## config.mk

```make
export PLATFORM = ihp-sg13g2
export DESIGN_NAME = sdram_txn_driver
export DESIGN_NICKNAME = d
export VERILOG_FILES = /design/src/rtl/sdram_tb_pkg.sv /design/src/rtl/sdram_cmd_fifo.sv /design/src/rtl/sdram_txn_driver.sv
export SDC_FILE = /design/constraint.sdc
export NUM_CORES = 1
export LEC_CHECK = 0
export BUFFER_PORTS_ARGS = -buffer_cell sg13g2_buf_2
export CORE_UTILIZATION = 35
export DETAILED_ROUTE_END_ITERATION = 12
export SKIP_CTS_REPAIR_TIMING = 1
export SYNTH_ARGS = -nofsm -noshare
export SYNTH_HDL_FRONTEND = slang
export SYNTH_SLANG_ARGS = --single-unit
```

## constraint.sdc

```tcl
create_clock -name in_HCLK -period 2.15 [get_ports in_HCLK]
set_input_delay 0.43 -clock in_HCLK [delete_from_list [all_inputs] [get_ports in_HCLK]]
set_output_delay 0.43 -clock in_HCLK [all_outputs]
set_load 0.005 [all_outputs]
```

## src/rtl/sdram_tb_pkg.sv

```systemverilog
// sdram_tb_pkg: driver FSM states, response error codes and SDRAM address-field layout
package sdram_tb_pkg;
  typedef enum logic [1:0] {IDLE, ISSUE, WAIT, RESP} state_t;
  localparam logic [1:0] ERR_OK = 2'd0;
  localparam logic [1:0] ERR_ADDR = 2'd1;
  localparam logic [1:0] ERR_TIMEOUT = 2'd2;
  localparam logic [1:0] MMIO_TAG = 2'b10;
  localparam int TAG_HI = 31;
  localparam int TAG_LO = 30;
  localparam int RSV_HI = 29;
  localparam int RSV_LO = 25;
  localparam int COL_HI = 24;
  localparam int COL_LO = 16;
  localparam int BANK_HI = 15;
  localparam int BANK_LO = 14;
  localparam int ROW_HI = 13;
  localparam int ROW_LO = 0;
  function automatic logic addr_ok(input logic [31:0] a);
    return a[TAG_HI:TAG_LO] == MMIO_TAG && a[RSV_HI:RSV_LO] == '0;
  endfunction
endpackage

```

## src/rtl/sdram_cmd_fifo.sv

```systemverilog
// sdram_cmd_fifo: synchronous show-ahead FIFO holding driver commands
// ports: clk/rst, push+din, pop, dout (head entry), full, empty, count (occupancy)
module sdram_cmd_fifo #(
  parameter int DEPTH = 8,
  parameter int WIDTH = 65,
  localparam int AW = $clog2(DEPTH)
) (
  input  logic             clk,
  input  logic             rst,
  input  logic             push,
  input  logic             pop,
  input  logic [WIDTH-1:0] din,
  output logic [WIDTH-1:0] dout,
  output logic             full,
  output logic             empty,
  output logic [AW:0]      count
);
  logic [WIDTH-1:0] mem [DEPTH];
  logic [AW-1:0] wp, rp;
  logic do_push, do_pop;
  assign full = count == (AW+1)'(DEPTH);
  assign empty = count == '0;
  assign do_push = push && !full;
  assign do_pop = pop && !empty;
  assign dout = mem[rp];
  always_ff @(posedge clk)
    if (do_push) mem[wp] <= din;
  always_ff @(posedge clk) begin
    if (rst) begin
      wp <= '0;
      rp <= '0;
      count <= '0;
    end else begin
      if (do_push) wp <= wp + 1'b1;
      if (do_pop) rp <= rp + 1'b1;
      count <= count + (AW+1)'(do_push) - (AW+1)'(do_pop);
    end
  end
endmodule

```

## src/rtl/sdram_txn_driver.sv

```systemverilog
// sdram_txn_driver: queues bus commands and issues them one at a time on HSEL/HWRITE/HADDR/HWDATA
// ports: in_cmd_* command in (valid/ready), out_H*/in_H* bus side, out_rsp_*/in_rsp_ready response out,
//        out_count FIFO occupancy, out_busy FSM not idle
module sdram_txn_driver
  import sdram_tb_pkg::*;
#(
  parameter int DEPTH = 8,
  parameter int TIMEOUT = 255
) (
  input  logic                     in_HCLK,
  input  logic                     in_HRESET,
  input  logic                     in_cmd_valid,
  output logic                     out_cmd_ready,
  input  logic                     in_cmd_write,
  input  logic [31:0]              in_cmd_addr,
  input  logic [31:0]              in_cmd_wdata,
  output logic                     out_HSEL,
  output logic                     out_HWRITE,
  output logic [31:0]              out_HADDR,
  output logic [31:0]              out_HWDATA,
  input  logic                     in_HREADY,
  input  logic [31:0]              in_HRDATA,
  output logic                     out_rsp_valid,
  input  logic                     in_rsp_ready,
  output logic                     out_rsp_write,
  output logic [31:0]              out_rsp_addr,
  output logic [31:0]              out_rsp_rdata,
  output logic [1:0]               out_rsp_err,
  output logic [$clog2(DEPTH):0]   out_count,
  output logic                     out_busy
);
  localparam logic [15:0] TO = 16'(TIMEOUT);
  state_t state, state_n;
  logic [15:0] timer, timer_n;
  logic full, empty, pop;
  logic [64:0] head;
  logic head_write;
  logic [31:0] head_addr, head_wdata;
  logic hsel_n, hwrite_n, rsp_write_n;
  logic [31:0] haddr_n, hwdata_n, rsp_addr_n, rsp_rdata_n;
  logic [1:0] rsp_err_n;
  assign out_cmd_ready = !full && !in_HRESET;
  assign {head_write, head_addr, head_wdata} = head;
  sdram_cmd_fifo #(.DEPTH(DEPTH), .WIDTH(65)) u_fifo (
    .clk(in_HCLK),
    .rst(in_HRESET),
    .push(in_cmd_valid && out_cmd_ready),
    .pop(pop),
    .din({in_cmd_write, in_cmd_addr, in_cmd_wdata}),
    .dout(head),
    .full(full),
    .empty(empty),
    .count(out_count)
  );
  always_ff @(posedge in_HCLK) begin
    if (in_HRESET) begin
      state <= IDLE;
      timer <= '0;
      out_HSEL <= 1'b0;
      out_HWRITE <= 1'b0;
      out_HADDR <= '0;
      out_HWDATA <= '0;
      out_rsp_valid <= 1'b0;
      out_rsp_write <= 1'b0;
      out_rsp_addr <= '0;
      out_rsp_rdata <= '0;
      out_rsp_err <= ERR_OK;
      out_busy <= 1'b0;
    end else begin
      state <= state_n;
      timer <= timer_n;
      out_HSEL <= hsel_n;
      out_HWRITE <= hwrite_n;
      out_HADDR <= haddr_n;
      out_HWDATA <= hwdata_n;
      out_rsp_valid <= state_n == RESP;
      out_rsp_write <= rsp_write_n;
      out_rsp_addr <= rsp_addr_n;
      out_rsp_rdata <= rsp_rdata_n;
      out_rsp_err <= rsp_err_n;
      out_busy <= state_n != IDLE;
    end
  end
  always_comb begin
    state_n = state;
    timer_n = timer;
    pop = 1'b0;
    hsel_n = out_HSEL;
    hwrite_n = out_HWRITE;
    haddr_n = out_HADDR;
    hwdata_n = out_HWDATA;
    rsp_write_n = out_rsp_write;
    rsp_addr_n = out_rsp_addr;
    rsp_rdata_n = out_rsp_rdata;
    rsp_err_n = out_rsp_err;
    unique case (state)
      IDLE: if (!empty) begin
        pop = 1'b1;
        rsp_write_n = head_write;
        rsp_addr_n = head_addr;
        rsp_rdata_n = '0;
        // a malformed address is answered straight away without driving the bus
        if (addr_ok(head_addr)) begin
          state_n = ISSUE;
          hsel_n = 1'b1;
          hwrite_n = head_write;
          haddr_n = head_addr;
          hwdata_n = head_wdata;
          rsp_err_n = ERR_OK;
        end else begin
          state_n = RESP;
          rsp_err_n = ERR_ADDR;
        end
      end
      ISSUE: begin
        state_n = WAIT;
        timer_n = 16'd1;
      end
      WAIT: if (in_HREADY || timer == TO) begin
        state_n = RESP;
        hsel_n = 1'b0;
        hwrite_n = 1'b0;
        haddr_n = '0;
        hwdata_n = '0;
        rsp_err_n = in_HREADY ? ERR_OK : ERR_TIMEOUT;
        rsp_rdata_n = (in_HREADY && !out_HWRITE) ? in_HRDATA : '0;
      end else timer_n = timer + 16'd1;
      RESP: if (in_rsp_ready) state_n = IDLE;
      default: state_n = IDLE;
    endcase
  end
endmodule

```

# [Word level (Yosys, flattened, before mapping)]
# Memories as Yosys holds them, arrays and structs flattened. A register that Yosys moved wholly into a read port is not among the register bits.
# Cells that the tools add are included.
[totals] register_bits=163 latchBits=0 mem_bits_rw=520 rom_bits=0 input_bits=102 elab_cells=90 n_memories=1
[mem_list] name="u_fifo.mem" words=8 word_bits=65 rd=1 rd_ports_with_merged_regs=1 wr=1 line_no="sdram_cmd_fifo.sv:18" text="logic [WIDTH-1:0] mem [DEPTH];"
[classes] add_sub_neg=5 n_mul=0 n_div=0 order_cmp=0 eq_ne=11 n_shift=0 n_mux=36 n_bitwise=1 n_reduce_logical=21
[op_table] op="2-to-1 mux 32 bit" n=8
[op_table] op="case mux 32 bit (2 select lines)" n=3
[op_table] op="case mux 16 bit (2 select lines)" n=1
[op_table] op="adder 16 x 1 -> 16 bit, second input constant" n=1
[op_table] op="== test 16 x 8 -> 1 bit, second input constant" n=1
[op_table] op="2-to-1 mux 16 bit" n=1
[op_table] op="2-to-1 mux 2 bit" n=7
[op_table] op="2-to-1 mux 1 bit" n=10
[op_table] op="== test 2 bit, second input constant" n=4
[op_table] op="inequality test 2 bit, second input constant" n=4
[op_table] op="case mux 2 bit (4 select lines)" n=1
[op_table] op="adder 3 x 1 -> 3 bit, second input constant" n=2
[op_table] op="logical AND 1 bit" n=6
[op_table] op="2-to-1 mux 3 bit" n=2
[op_table] op="nonzero test 2 bit" n=3
[op_table] op="zero test 5 bit" n=1
[op_table] op="adder 4 x 1 -> 4 bit" n=1
[op_table] op="== test 4 bit, second input constant" n=1
[op_table] op="zero test 1 bit" n=4
[op_table] op="zero test 4 bit" n=1
[op_table] op="case mux 1 bit (2 select lines)" n=2
[op_table] op="case mux 2 bit (2 select lines)" n=1
[op_table] op="AND reduction 2 bit" n=2
[op_table] op="AND reduction 4 bit" n=1
[op_table] op="6 further kinds" n=6

# [Depth between registers and ports, before layout]
[depth] ltp_word=7 depth_mapped=12

# [Modules after synthesis]
# From an unflattened synthesis, not the netlist that was laid out.
[hier_totals] cells_unflattened=2244 hier_area_um2=57605.4
[by_module_without_submodules] mod="sdram_cmd_fifo" n_inst=1 cells_each=1498 area_per_inst_um2=44775.8
[by_module_without_submodules] mod="sdram_txn_driver" n_inst=1 cells_each=746 area_per_inst_um2=12829.6

# [Worst setup path before layout]
# Ideal clock, no wire load.
[synth_timing] path_kind="input to register" from="input port in_HRESET" to="memory u_fifo.mem[7][14]" arrival_time_ns=1.504 slack_ns=0.524 cell_stages=10 n_path_buf=5 path_cell_list="buf_1 a21oi_2 and2_1 buf_2 nand3_1 buf_2 nor2_2 buf_4 buf_4 mux2_1"
[synth_via] elab_chain_cells=6
[synth_rtl] item="from (decl)" line_no="sdram_txn_driver.sv:11" text="input logic in_HRESET,"
[synth_rtl] item="zero test 1 bit" line_no="sdram_txn_driver.sv:42" text="assign out_cmd_ready = !full && !in_HRESET;"
[synth_rtl] item="logical AND 1 bit" line_no="sdram_txn_driver.sv:42"
[synth_rtl] item="named net out_cmd_ready" line_no="sdram_txn_driver.sv:13" text="output logic out_cmd_ready,"
[synth_rtl] item="logical AND 1 bit" line_no="sdram_txn_driver.sv:47" text=".push(in_cmd_valid && out_cmd_ready),"
[synth_rtl] item="logical AND 1 bit" line_no="sdram_cmd_fifo.sv:23" text="assign do_push = push && !full;"
[synth_rtl] item="2-to-1 mux 1 bit" line_no="sdram_cmd_fifo.sv:27" text="if (do_push) mem[wp] <= din;"
[synth_rtl] item="2-to-1 mux 1 bit (implied by the code)" line_no="sdram_cmd_fifo.sv:27"
[synth_rtl] item="to (decl)" line_no="sdram_cmd_fifo.sv:18"
# The timed path passes the listed nets, and every way through them passes these cells.

==> flow_metrics.py <==
metrics = {
    "run_status": {
        "status": "finished, violations left",
        "violations": "max-fanout violations",
    },
    "clock_network": {
        "cts_buffers": 103,
        "cts-root-buf": "buf_16",
        "insertion_delay_ns": 0.36,
        "clockBufferDepth": 3,
        "cts_htree_levels": 4,
        "clock_sinks": 686,
        "cts_tree": "built",
        "path_clk_slew_ns": 0.02,
    },
    "floorplanning": {
        "die-area_um2": 190000,
        "taps": 0,
        "io_pins": 242,
        "dieWidth_um": 436,
        "start_util_pct": 35.4,
        "die_h_um": 436,
        "fp.coreArea_um2": 159000,
        "rows": 105,
    },
    "detailed_routing": {
        "vias": 18000,
        "wire_per_inst_um": 32.5,
        "antenna_left": 0,
        "drt-pass1-iter-count": 4,
        "drt-total-wl_um": 104000,
        "dr.first_iter.drc_count": 807,
        "drc": 0,
        "via_per_inst": 5.61,
    },
    "sta": {
        "worst_slack_ns": 0.252,
        "worstMarginPinSlew_ns": 0.617,
        "slew_viol_final": 0,
        "period_share_pct": 88.3,
        "min_period_ns": 1.90,
        "final.setup.tns_ns": 0,
        "holdWs_ns": 0.258,
        "grt_setup_unrepaired": "false",
        "setup_violations": 0,
        "fin_skew_ns": 0.0331,
        "slew_headroom_pct": 75.4,
        "hold_violations": 0,
        "fmax_ghz": 0.527,
        "drv_fanout": 1,
    },
    "synthesis": {
        "ys_top_cells_by_count": "686 x dfrbpq_1, 587 x mux2_1, 140 x nor2_1",
        "synth_seq_cells": 686,
        "seq_area_frac_synth_pct": 59.6,
        "syn_area_um2": 56400,
        "synthTopCellsByArea": "dfrbpq_1 60%, mux2_1 19%, mux4_1 8.8%",
        "yosysMostFrequentCell": "dfrbpq_1",
        "synth_area_per_cell_um2": 26.0,
        "synthCells": 2170,
        "synth_top_area_cell": "dfrbpq_1",
        "synthFlopType": "dfrbpq_1",
        "yosysTopAreaCellShare_pct": 59.6,
        "yosys_warnings": 1,
        "ys_types": 35,
    },
    "place": {
        "dp_hpwl_um": 78200,
        "place_ws_ns": 0.0166,
        "place_area_um2": 63000,
        "gp_congestion": 0.477,
        "port-buffer-count": 241,
    },
    "job": {
        "cap_viol_max_count": 0,
    },
    "final_layout": {
        "final_util_pct": 42.8,
        "fin_nets": 3301,
        "design_area_um2": 68200,
        "fillers": 9043,
        "n_antenna_cell": 0,
        "area_growth_pct": 20.9,
        "drive_gt1_share_pct": 13.5,
    },
    "worst_hold_path": {
        "hold_path.class": "primary input to register",
        "holdPathEnd": "out_rsp_rdata[16]",
        "whs_path_depth": 3,
        "hp-start": "in_HRDATA[16]",
    },
    "grt": {
        "grt_pass1_wl_um": 154000,
        "grt_util_all_layers_pct": 7.02,
        "grt_start_max_net_pins": 17,
        "antenna_found_initial": 0,
        "grt-ovfl-total": 0,
        "grt_pass1_vias": 20100,
    },
    "setup_path": {
        "slowest_delay_ns": 0.40,
        "reg2reg_depth": 7,
        "crit_type": "register to register",
        "crit_family": "buffers and inverters",
        "start_kind": "register",
        "crit_path_cell_trace": "buf_1 > buf_1 > buf_2 > mux4_1 > mux2_1 > nor2_1 > nor3_1",
        "worst_setup_path_end_kind": "register",
        "crit_buf_inv": 3,
        "rr_endpoint": "out_rsp_addr[1]",
        "crit_top_cell": "buf_1",
        "cp.required_ns": 2.37,
        "cpMaxStageDelayCell": "buf_1",
        "reg2reg_slack_ns": 0.25,
        "crit_arrival_ns": 2.12,
        "cp_max_fo": 8,
    },
    "pwr": {
        "p_leak_nw": 6140,
        "power-per-cell-area_nw_per_um2": 521,
        "ir_drop_uv": 6900,
    },
}
[report_power, final]
group          switching (W)  internal, W
logic                0.00211      0.00216
registers           0.000527       0.0192
clock network        0.00388      0.00762
total                0.00652       0.0290
[worst max path at each step]
stage | end | slack [ns] | depth (start not counted)
global placement | out_HWDATA[9] | 0.04 | 9
floorplan | u_fifo.mem[7][14] | 0.52 | 10
finish | out_rsp_addr[1] | 0.25 | 7
detailed placement | out_HWDATA[16] | 0.02 | 9
CTS | out_HWDATA[14] | 0.01 | 9
global route | out_HWDATA[14] | 0.03 | 9
[stage by stage]
| step | power [W] | std cells |
|---|---|---|
| after floorplan | 0.0229 | 2855 |
| after global placement | 0.0241 | 3094 |
| after detailed placement | 0.0242 | 3094 |
| after CTS | 0.0357 | 3208 |
| after global routing | 0.0367 | 3208 |
| final | 0.0355 | 3208 |
[state kept, by name, indices dropped and copies added (netlist names), 2 cells and up, named ones only]
register       count
u_fifo.mem       520
out_HADDR         32
out_HWDATA        32
out_rsp_addr      32
out_rsp_rdata     32
timer             16
u_fifo.count       4
u_fifo.rp          3
u_fifo.wp          3
out_rsp_err        2
state              2
[worst register-to-register path, stage by stage, from the launching register on]
cell      delay (ns)
dfrbpq_1        0.20
buf_1           0.30
buf_1           0.40
buf_2           0.31
mux4_1          0.29
mux2_1          0.15
nor2_1          0.07
nor3_1          0.04
[layout by cell type, fill, tap and decap left out, types with 34 or more instances in the layout]
cell	instances
mux2_1	587
nand2b_1	64
nor3_1	43
buf_2	293
a22oi_1	34
buf_1	164
nand2_1	72
tiehi	686
nor2_1	140
mux4_1	130
o21ai_1	70
buf_16	113
dfrbpq_1	685
[cell families after synthesis]
kind of cell | synth area share (%)
muxes | 27.7
xor gates and xnor gates | 0.361
buffers and inverters | 4.58
DFF | 59.6
and+or+nand+nor | 5.50
other | 0.0129
AOI/OAI and AO/OA | 2.24
[cell type report]
cell class,instances,area [um2],area share [%]
inverters,16,87.1,0.128
flip-flops and latches,686,33600,49.3
clock buffers,113,5130,7.52
tie cells,686,4980,7.31
multi-input cells,1232,20200,29.6
repair buffers,474,4170,6.12
clock inverters,1,7.26,0.0106
[routing by layer]
metal   global-route usage [%]  up-vias  wire, um
Metal5                       0        -        28
Metal1                       -     9805         -
Metal3                    12.6       69     50900
Metal4                       0        2       251
Metal2                    15.7     8133     53000
Note: power is estimated with default switching activity, not from simulation.
